--- config.mk ---
export PLATFORM = asap7
export DESIGN_NAME = mac_rx_header_parser
export DESIGN_NICKNAME = d
export VERILOG_FILES = /design/src/rtl/mac_rx_header_parser.sv
export SDC_FILE = /design/constraint.sdc
export NUM_CORES = 1
export LEC_CHECK = 0
export ABC_AREA = 1
export BUFFER_PORTS_ARGS = -buffer_cell BUFx4_ASAP7_75t_R
export CAP_MARGIN = 40
export CORE_UTILIZATION = 50
export CORNER = WC
export CTS_BUF_LIST = BUFx16f_ASAP7_75t_R
export CTS_CLUSTER_DIAMETER = 10
export CTS_CLUSTER_SIZE = 30
export DETAILED_ROUTE_END_ITERATION = 8
export PLACE_DENSITY_LB_ADDON = 0.2
export SETUP_SLACK_MARGIN = 30.0
export SLEW_MARGIN = 20
export SYNTH_ARGS = -nofsm -noshare
export SYNTH_HDL_FRONTEND = slang
export SYNTH_SLANG_ARGS = --single-unit
--- constraint.sdc ---
# times in ps, capacitances in fF
create_clock -name logic_clk -period 710 [get_ports logic_clk]
set_clock_uncertainty 15 [all_clocks]
set_input_delay 35.5 -clock logic_clk [delete_from_list [all_inputs] [get_ports logic_clk]]
set_output_delay 35.5 -clock logic_clk [all_outputs]
set_load 5 [all_outputs]
--- src/rtl/mac_rx_header_parser.sv ---
// mac_rx_header_parser: strips the Ethernet header, filters on dst MAC and EtherType, forwards payload
//   logic_clk/logic_rst          : clock, synchronous active-low reset
//   local_mac_in                 : station MAC (byte 0 in [47:40])
//   mac_r{data,valid,ready,last,user} : verified frame stream in (user = error, with last)
//   eth_r{data,valid,ready,last,user} : payload stream out, one register stage
//   eth_type_out/eth_src_mac_out : sideband of the last accepted header
//   eth_hdr_valid_out            : one-cycle pulse per accepted header
//   frame_drop_cnt_out           : saturating count of filtered and runt frames
module mac_rx_header_parser #(
  parameter bit          ALLOW_BROADCAST = 1'b1,
  parameter logic [15:0] TYPE_A          = 16'h0800,
  parameter logic [15:0] TYPE_B          = 16'h0806
) (
  input  logic        logic_clk,
  input  logic        logic_rst,
  input  logic [47:0] local_mac_in,
  input  logic [7:0]  mac_rdata_in,
  input  logic        mac_rvalid_in,
  output logic        mac_rready_out,
  input  logic        mac_rlast_in,
  input  logic        mac_ruser_in,
  output logic [7:0]  eth_rdata_out,
  output logic        eth_rvalid_out,
  input  logic        eth_rready_in,
  output logic        eth_rlast_out,
  output logic        eth_ruser_out,
  output logic [15:0] eth_type_out,
  output logic [47:0] eth_src_mac_out,
  output logic        eth_hdr_valid_out,
  output logic [15:0] frame_drop_cnt_out
);
  typedef enum logic [1:0] {HDR, PAYLOAD, DROP} state_t;
  state_t      state_q, state_d;
  logic [3:0]  cnt_q, cnt_d;
  logic [47:0] dst_q, src_q, src_out_q;
  logic [7:0]  type_hi_q, data_q;
  logic [15:0] type_full, eth_type_q, drop_q;
  logic        out_valid_q, last_q, user_q, hdr_valid_q;
  logic        acc, dst_ok, type_ok, accept_hdr, drop_inc, load_beat;
  assign type_full = {type_hi_q, mac_rdata_in};
  assign dst_ok    = (dst_q == local_mac_in) | (ALLOW_BROADCAST & (&dst_q));
  assign type_ok   = (type_full == TYPE_A) | (type_full == TYPE_B);
  // byte 13 waits for an empty output register so the sideband never moves under a pending beat
  assign mac_rready_out = logic_rst & (state_q == PAYLOAD ? (!out_valid_q | eth_rready_in) :
                                       state_q == HDR && cnt_q == 4'd13 ? !out_valid_q : 1'b1);
  assign acc = mac_rvalid_in & mac_rready_out;
  always_comb begin
    state_d    = state_q;
    cnt_d      = cnt_q;
    accept_hdr = 1'b0;
    drop_inc   = 1'b0;
    load_beat  = 1'b0;
    case (state_q)
      HDR: if (acc) begin
        cnt_d = cnt_q + 4'd1;
        if (mac_rlast_in) begin
          cnt_d    = 4'd0;
          drop_inc = 1'b1;
        end else if (cnt_q == 4'd13) begin
          cnt_d      = 4'd0;
          accept_hdr = dst_ok & type_ok;
          drop_inc   = !(dst_ok & type_ok);
          state_d    = (dst_ok & type_ok) ? PAYLOAD : DROP;
        end
      end
      PAYLOAD: begin
        load_beat = acc;
        if (acc && mac_rlast_in) state_d = HDR;
      end
      DROP: if (acc && mac_rlast_in) state_d = HDR;
      default: state_d = HDR;
    endcase
  end
  always_ff @(posedge logic_clk) begin
    if (!logic_rst) begin
      state_q     <= HDR;
      cnt_q       <= 4'd0;
      dst_q       <= 48'd0;
      src_q       <= 48'd0;
      type_hi_q   <= 8'd0;
      src_out_q   <= 48'd0;
      eth_type_q  <= 16'd0;
      hdr_valid_q <= 1'b0;
      out_valid_q <= 1'b0;
      data_q      <= 8'd0;
      last_q      <= 1'b0;
      user_q      <= 1'b0;
      drop_q      <= 16'd0;
    end else begin
      state_q     <= state_d;
      cnt_q       <= cnt_d;
      hdr_valid_q <= accept_hdr;
      if (acc && state_q == HDR) begin
        if (cnt_q < 4'd6) dst_q <= {dst_q[39:0], mac_rdata_in};
        else if (cnt_q < 4'd12) src_q <= {src_q[39:0], mac_rdata_in};
        else if (cnt_q == 4'd12) type_hi_q <= mac_rdata_in;
      end
      if (accept_hdr) begin
        eth_type_q <= type_full;
        src_out_q  <= src_q;
      end
      if (load_beat) begin
        out_valid_q <= 1'b1;
        data_q      <= mac_rdata_in;
        last_q      <= mac_rlast_in;
        user_q      <= mac_ruser_in & mac_rlast_in;
      end else if (eth_rready_in) out_valid_q <= 1'b0;
      if (drop_inc && drop_q != 16'hFFFF) drop_q <= drop_q + 16'd1;
    end
  end
  assign eth_rdata_out      = data_q;
  assign eth_rvalid_out     = out_valid_q;
  assign eth_rlast_out      = last_q;
  assign eth_ruser_out      = user_q;
  assign eth_type_out       = eth_type_q;
  assign eth_src_mac_out    = src_out_q;
  assign eth_hdr_valid_out  = hdr_valid_q;
  assign frame_drop_cnt_out = drop_q;
endmodule
**After elaboration in Yosys (flattened, before gate mapping)**

Cells that the tools add are included.

- $add $sub $neg: 2
- Magnitude comparators: 2
- Equal/unequal tests: 12
- Mux-type cells: 21
- Bitwise logic cells: 9
- Reductions and logical operators: 15

Operator list:

| operator | number |
|---|---|
| equality test 48 bit | 1 |
| AND reduction 48 bit | 1 |
| equality test 16 x 12 -> 1 bit, second input constant | 2 |
| adder 16 x 1 -> 16 bit, second input constant | 1 |
| inequality test 16 bit, second input constant | 1 |
| two-way mux 1 bit | 13 |
| two-way mux 2 bit | 5 |
| equality test 4 bit, second input constant | 2 |
| two-way mux 4 bit | 2 |
| AND reduction 4 bit | 2 |
| adder 4 x 1 -> 4 bit, second input constant | 1 |
| bitwise AND 1 bit | 4 |
| logical AND 1 bit | 4 |
| < comparator 4 x 3 -> 1 bit, second input constant | 1 |
| < comparator 4 bit, second input constant | 1 |
| inequality test 2 x 1 -> 1 bit, second input constant | 2 |
| inequality test 2 bit, second input constant | 2 |
| case mux 2 bit (2 select lines) | 1 |
| AND reduction 2 bit | 2 |
| OR 1 bit | 3 |
| AND reduction 3 bit | 1 |
| equality test 2 x 1 -> 1 bit, second input constant | 1 |
| equality test 2 bit, second input constant | 1 |
| logical NOT 1 bit | 2 |
| other kinds (4) | 5 |

- Bits in registers: 202

**Logic depth before layout (Yosys ltp)**

Gate-level depths: netlist of the first run.

- Word-level depth: 9
- Gate-level depth with buffers: 12
- Mapped depth without buffers: 10

**Least setup slack after synthesis of the first run**

OpenSTA, ideal clock, no wires.

- Kind: flip-flop to flip-flop
- Start point: reg cnt_q[1]
- End point: reg drop_q[13], in the netlist frame_drop_cnt_out[13]
- Library setup time: 30.0 ps
- Arrival: 520.0 ps
- Path slack: 145.0 ps
- Cell stages (with the launch flop): 12
- Buffers on the path: 1
- Period minus slack after synthesis: 565.0 ps
- Path through: DFFHQNx1 -> INVx2 -> NOR2x1 -> AO21x1 -> AOI21x1 -> NAND3x2 -> NOR2x2 -> OAI21x1 -> AOI21x1 -> BUFx6f -> OAI21x1 -> NOR2x2

- Longest elaborated chain between the ends: 9

Ends and longest elaborated chain:

| element | RTL line | RTL |
|---|---|---|
| from (decl) | 34 | `logic [3:0] cnt_q, cnt_d;` |
| from (signal assigned) | 91 | `cnt_q <= cnt_d;` |
| equality test 4 bit | 45 | `state_q == HDR && cnt_q == 4'd13 ? !out_valid_q : 1'b1);` |
| logical AND 1 bit | 45 |  |
| two-way mux 1 bit | 45 |  |
| two-way mux 1 bit | 44 | `assign mac_rready_out = logic_rst & (state_q == PAYLOAD ? (!out_valid_q \| eth_rready_in) :` |
| bitwise AND 1 bit | 44 |  |
| via mac_rready_out | 19 | `output logic mac_rready_out,` |
| bitwise AND 1 bit | 46 | `assign acc = mac_rvalid_in & mac_rready_out;` |
| two-way mux 1 bit | 54 | `HDR: if (acc) begin` |
| two-way mux 1 bit | 53 | `case (state_q)` |
| logical AND 1 bit | 108 | `if (drop_inc && drop_q != 16'hFFFF) drop_q <= drop_q + 16'd1;` |
| to (signal assigned) | 108 |  |
| to (decl) | 37 | `logic [15:0] type_full, eth_type_q, drop_q;` |

The timed path passes the listed nets, and every way through them passes these cells.
A chain may end at the register's enable or synchronous reset.

**Final worst setup path of the first run**

- Start point: reg dst_q[10]
- End point: reg src_out_q[19], in the netlist eth_src_mac_out[19]

- Longest elaborated chain between the ends: 7

Ends and longest elaborated chain:

| element | RTL line | RTL |
|---|---|---|
| from (decl) | 35 | `logic [47:0] dst_q, src_q, src_out_q;` |
| from (signal assigned) | 94 | `if (cnt_q < 4'd6) dst_q <= {dst_q[39:0], mac_rdata_in};` |
| equality test 48 bit / AND reduction 48 bit (equally long branches) | 41 | `assign dst_ok = (dst_q == local_mac_in) \| (ALLOW_BROADCAST & (&dst_q));` |
| OR 1 bit (*) | 41 |  |
| bitwise AND 1 bit (*) | 61 | `accept_hdr = dst_ok & type_ok;` |
| two-way mux 1 bit (*) | 59 | `end else if (cnt_q == 4'd13) begin` |
| two-way mux 1 bit (*) | 56 | `if (mac_rlast_in) begin` |
| two-way mux 1 bit (*) | 54 |  |
| two-way mux 1 bit (*) | 53 |  |
| to (signal assigned) | 100 | `src_out_q <= src_q;` |
| to (decl) | 35 |  |

Every way passes the cells marked *; elsewhere a longest branch is shown, timed or not.

==> impl_metrics.tcl, run 1 <==
set metrics [dict create \
    status "complete, no violations" \
    numCtsBuffers 12 \
    final_common_cell "DFFHQNx1" \
    slew_violations 0 \
    async_reset_ff_share_pct 0 \
    grt_pass1_vias 9078 \
    final_nets 1344 \
    htreeDepth 1 \
    via_per_inst 6.779 \
    io_pins 155 \
    min_period_ps 602.6 \
    criticalPathCategory "reg2reg" \
    pwr_density_cell_nw_per_um2 3216 \
    wl_m4_um 178 \
    rows 64 \
    fmax_mhz 1659 \
    synthCells 1153 \
    drtIter0Drc 189 \
    wl_m3_um 1333 \
    maxCapViolations 0 \
    area_growth_pct 15.31 \
    rsz0062_at_grt "no" \
    final.fill_count 1562 \
    numPlacedInstances 1384 \
    layout_common_cells "202 x DFFHQNx1, 173 x INVx1, 154 x BUFx4" \
    syn_nets 1215 \
    relSlewSlack_pct 20.39 \
    clk_latency_ps 94 \
    cp-end-kind "flip-flop" \
    synth_seq_cells 202 \
    wl_per_cell_um 1.938 \
    hold_viol 0 \
    min_period_over_period_pct 84.87 \
    fp.dieH_um 19.49 \
    ant_nets 0 \
    cts-root-buf "BUFx16f" \
    grt_pass1_wl_um 4443 \
    avgSynthCellArea_sq_um 0.1326 \
    worst_path_largest_cell_delay_ps 115 \
    ys_dominant_reg_cell "DFFHQNx1" \
    vdd_drop_max_uv 1685 \
    cts.reportedPaths.clkPinSlew_ps 26 \
    cp.required_ps 759 \
    vias 9599 \
    fin_cells 1416 \
    numClockSinks 202 \
    wl_m2_um 1138 \
    die_x_um 19.49 \
    yosysSeqAreaShare_pct 38.53 \
    startpoint_type "flip-flop" \
    cp_top_family "simple AND/OR/NAND/NOR gates" \
    setup_tns_ps 0 \
    clock_path_buffers 3 \
    maxUsedRoutingLayer "M5" \
    cp_num_buf_inv 1 \
    initial_core_util_pct 50.73 \
    cts_tree "built" \
    grt_max_degree 69 \
    dpl.hpwl_um 1999 \
    drt_pass1_iterations 4 \
    dieArea_sq_um 379.7 \
    drc_errors 0 \
    setup_viol 0 \
    ys_types 30 \
    drive_above_1_share_pct 34.70 \
    ys.warnings.count 1 \
    gp_congestion 0.5617 \
    crit_fanout 11 \
    arrival_ps 651 \
    totalWireLength_um 2744 \
    antenna_cells 0 \
    gr-total-overflow 0 \
    port_buffers 154 \
    tightest_slew_ps 254.7 \
    syn-cell-area_sq_um 152.9 \
    track_usage_pct 8.722 \
    cts_setup_buffers 0 \
    cellLeakagePower_nw 2348 \
    hold_class "in2reg" \
    core_sq_um 301.4 \
    crit_slowest_cell "DFFHQNx1" \
    r2r_slack_ps 107 \
    path_cells "XOR2x2 > NAND2x1 > NOR2x1 > NAND2x1 > NOR3x1 > AOI21x1 > NOR3x1 > BUFx3 > NAND3x1 > AOI21x1" \
]
cell usage after synthesis (2+ instances only):
library cell  count  area share, %
BUFx6f            2           0.19
BUFx3             4           0.23
NAND3x1          55            5.8
OAI21x1          68            5.2
NAND2x1          64            3.7
NOR2x1           60            3.4
DFFHQNx1        202             39
AO21x1           56            3.2
NOR3x1           18            1.9
AND2x2           16           0.92
NOR2x2           11            1.0
XNOR2x2          15            1.6
OR4x1             5           0.33
XOR2x2           61            6.4
OA21x2          126            8.4
AND2x4            4           0.38
BUFx2            60            2.9
INVx1           176            5.0
INVx3             2          0.095
AOI21x1         113            8.6
INVx2             2          0.076
AND3x1           16           0.92
OR3x1             3           0.17
AND4x1            8           0.53
registers in the layout (all words and copies together), names as in the netlist:
name	count
eth_ruser_out	1
eth_rvalid_out	1
src_q	48
eth_rlast_out	1
eth_rdata_out	8
state_q	2
eth_type_out	16
dst_q	48
frame_drop_cnt_out	16
type_hi_q	8
eth_hdr_valid_out	1
eth_src_mac_out	48
cnt_q	4
through the flow:
step                cell area, sq um  util, %  hold WS [ps]  total power, mW  setup WS (ps)
detailed placement             168.8    56.01         69.91           0.3507          113.9
floorplan                      152.9        -         37.64           0.3365          145.0
global placement               168.8    56.01         68.57           0.3502          116.6
finish                         176.3    58.49         3.218           0.5670          107.4
global route                   176.3    58.49         1.335           0.5805          85.95
CTS                            176.0    58.38        0.6725           0.5705          109.3
layer usage:
layer / track usage (%) / up-vias
M1: - / 3958
M2: 20.67 / 5147
M3: 17.48 / 382
M4: 2.308 / 112
M5: 1.930 / 0
M6: 0 / 0
M7: 0 / -
layout make-up:
cell class / instances / area, sq um / area share (%)
Multi-Input combinational cell: 703 / 80.80 / 45.84
Sequential cell: 202 / 58.90 / 33.41
Timing Repair Buffer: 182 / 18.30 / 10.38
Inverter: 181 / 8.136 / 4.615
Clock buffer: 15 / 4.811 / 2.729
Tap cell: 128 / 3.732 / 2.117
Clock inverter: 5 / 1.604 / 0.9098
final timing paths:
| kind | start | endpoint | depth (start not counted) |
|---|---|---|---|
| min reg2reg | frame_drop_cnt_out[15]$_SDFFE_PN0P_ | frame_drop_cnt_out[15]$_SDFFE_PN0P_ | 1 |
| max reg2reg | dst_q[10]$_SDFFE_PN0P_ | eth_src_mac_out[19]$_SDFFE_PN0P_ | 10 |
| min | mac_rvalid_in | cnt_q[3]$_SDFFE_PN0P_ | 4 |
| max | dst_q[10]$_SDFFE_PN0P_ | eth_src_mac_out[19]$_SDFFE_PN0P_ | 10 |
where the power goes:
group	leakage, nW	internal (mW)	switching (mW)	total (mW)
clock network	123	0.121	0.104	0.225
logic	1710	0.0333	0.0279	0.0628
registers	518	0.271	0.00719	0.279
cell families after synthesis:
| family | after synthesis | share of synthesized area, % |
|---|---|---|
| AO/OA/AOI/OAI | 364 | 25.50 |
| AND/OR/NAND/NOR | 263 | 19.38 |
| buffers and inverters | 248 | 8.621 |
| flip-flops | 202 | 38.53 |
| XOR/XNOR | 76 | 7.973 |
tightest hold or removal path, cell delays in order:
cell and delay, ps:
BUFx4 33, NAND3x2 23, NAND2x1 21, AOI21x1 16
timing repair:
action | CTS | global route
endpoints found under the hold margin | 12 | 0
resized for setup | 0 | 0
hold buffers | 10 | 0
No activity file was read; power rests on OpenSTA's default activity.
==> run 2, diff against run 1 <==
clock period = 490 ps   (was 710 ps; I/O delays follow)
==> impl_metrics.tcl, run 2 (synthesis gave the netlist of run 1 again) <==
set metrics [dict create \
    status "complete, but fails checks" \
    violations "negative setup slack" \
    cellLeakagePower_nw 2885 \
    slew_violations 0 \
    p_total_uw 807.3 \
    maxCapViolations 0 \
    grt_pass1_vias 9499 \
    port_buffers 154 \
    htreeDepth 1 \
    setup_viol 69 \
    relSlewSlack_pct 26.27 \
    min_period_over_period_pct 103.7 \
    numPlacedInstances 1482 \
    cp.required_ps 546 \
    cts_tree "built" \
    final_common_cell "DFFHQNx1" \
    final.fill_count 1523 \
    criticalPathCategory "reg2reg" \
    rsz0062_at_grt "yes" \
    track_usage_pct 9.247 \
    gr-total-overflow 0 \
    grt_pass1_wl_um 4691 \
    cp_num_buf_inv 1 \
    drc_errors 0 \
    crit_fanout 19 \
    hold_viol 0 \
    ant_nets 0 \
    cp_top_family "simple AND/OR/NAND/NOR gates" \
    grt_max_degree 78 \
    utilization_pct 66.02 \
    via_per_inst 6.599 \
    r2r_slack_ps -18 \
    path_cells "XOR2x2 > NAND2x1 > NOR2x1 > NAND2x1 > NOR3x1 > AOI21x1 > NOR2x1 > AOI21x1 > BUFx6f > OAI21x1 > NOR2x2" \
    whs_path_depth 3 \
    startpoint_type "flip-flop" \
    hold_class "in2reg" \
    final_area_sq_um 199.0 \
    io_pins 155 \
    rr_worst_depth 11 \
    antenna_cells 0 \
    numCtsBuffers 12 \
    numClockSinks 202 \
    dpl.hpwl_um 2172 \
    area_growth_pct 30.15 \
    core_sq_um 301.4 \
    worst_slack_ps -18.19 \
    wl_per_cell_um 1.958 \
    setup_tns_ps -620.0 \
    clk_latency_ps 93 \
    rows 64 \
    worst_path_largest_cell_delay_ps 107 \
    totalWireLength_um 3064 \
    tightest_slew_ps 235.9 \
    gp_congestion 0.5480 \
    worstReg2RegEnd "frame_drop_cnt_out[6]$_SDFFE_PN0P_" \
    cp-end-kind "flip-flop" \
    final_nets 1493 \
    fmax_mhz 1968 \
    arrival_ps 564 \
    vdd_drop_max_uv 2383 \
    cts.reportedPaths.clkPinSlew_ps 23 \
    fin_cells 1565 \
    placed_area_sq_um 183.0 \
    clock_path_buffers 3 \
    drtIter0Drc 211 \
    whs_ps 4.610 \
    initial_core_util_pct 50.73 \
    dieArea_sq_um 379.7 \
    place_ws_ps -20.24 \
    die_x_um 19.49 \
    cts-root-buf "BUFx16f" \
    drive_above_1_share_pct 44.61 \
    crit_slowest_cell "DFFHQNx1" \
    hold_start "mac_rdata_in[4]" \
    drt_pass1_iterations 4 \
    hold_end "eth_rdata_out[4]$_SDFFE_PN0P_" \
    layout_common_cells "202 x DFFHQNx1, 170 x INVx1, 155 x BUFx4" \
    vias 10330 \
    pwr_density_cell_nw_per_um2 4057 \
    fp.dieH_um 19.49 \
    reg2reg_from "dst_q[3]$_SDFFE_PN0P_" \
    min_period_ps 508.2 \
]
[run 2: cell types whose count changed in the layout (fill, tap and decap cells not counted), sizes merged]
cell / before / now
BUF: 197 / 336
INV: 182 / 192
AND2: 20 / 21
CKINVDC: 4 / 3
[run 2: layer usage]
metal / track usage [%] / vias to the layer above / wire length, um
M1: - / 4221 / -
M2: 21.67 / 5579 / 1218
M3: 19.05 / 425 / 1539
M4: 2.165 / 103 / 210
M5: 1.941 / 0 / 94
M6: 0 / 0 / 0
M7: 0 / - / 0
[run 2: worst max path at each step]
stage,slack (ps),depth (start not counted),to,from
floorplan,-68,11,frame_drop_cnt_out[13]$_SDFFE_PN0P_,cnt_q[1]$_SDFFE_PN0P_
global placement,-14,11,frame_drop_cnt_out[6]$_SDFFE_PN0P_,dst_q[10]$_SDFFE_PN0P_
detailed placement,-20,11,src_q[36]$_SDFFE_PN0P_,cnt_q[1]$_SDFFE_PN0P_
CTS,-13,11,frame_drop_cnt_out[1]$_SDFFE_PN0P_,dst_q[7]$_SDFFE_PN0P_
global route,-34,11,frame_drop_cnt_out[4]$_SDFFE_PN0P_,dst_q[24]$_SDFFE_PN0P_
finish,-18,11,frame_drop_cnt_out[6]$_SDFFE_PN0P_,dst_q[3]$_SDFFE_PN0P_
[run 2: area by class of cell]
type	count	area, sq um	area share [%]
Timing Repair inverter	7	0.9331	0.4689
Sequential cell	202	58.90	29.60
Clock inverter	7	1.312	0.6594
Multi-Input combinational cell	704	86.47	43.46
Inverter	181	8.500	4.272
Tap cell	128	3.732	1.876
Clock buffer	13	4.170	2.096
Timing Repair Buffer	323	34.96	17.57
[run 2: report_power, final]
part | leakage, nW | internal, mW | switching [mW] | total, mW
clock network | 104 | 0.151 | 0.142 | 0.294
registers | 518 | 0.393 | 0.00692 | 0.401
logic | 2260 | 0.0622 | 0.0488 | 0.113
total | 2890 | 0.606 | 0.198 | 0.807
[run 2: worst min-delay path, stage by stage]
cell and delay [ps]:
BUFx2 24, BUFx4 44, OA21x2 37
[run 2: what timing repair did]
action	CTS	global route
resized for setup	18	83
endpoints found under the hold margin	29	0
hold buffers	17	0
endpoints found under the setup margin	176	187
pin swaps	2	43
setup buffers	7	19
cloned	0	19
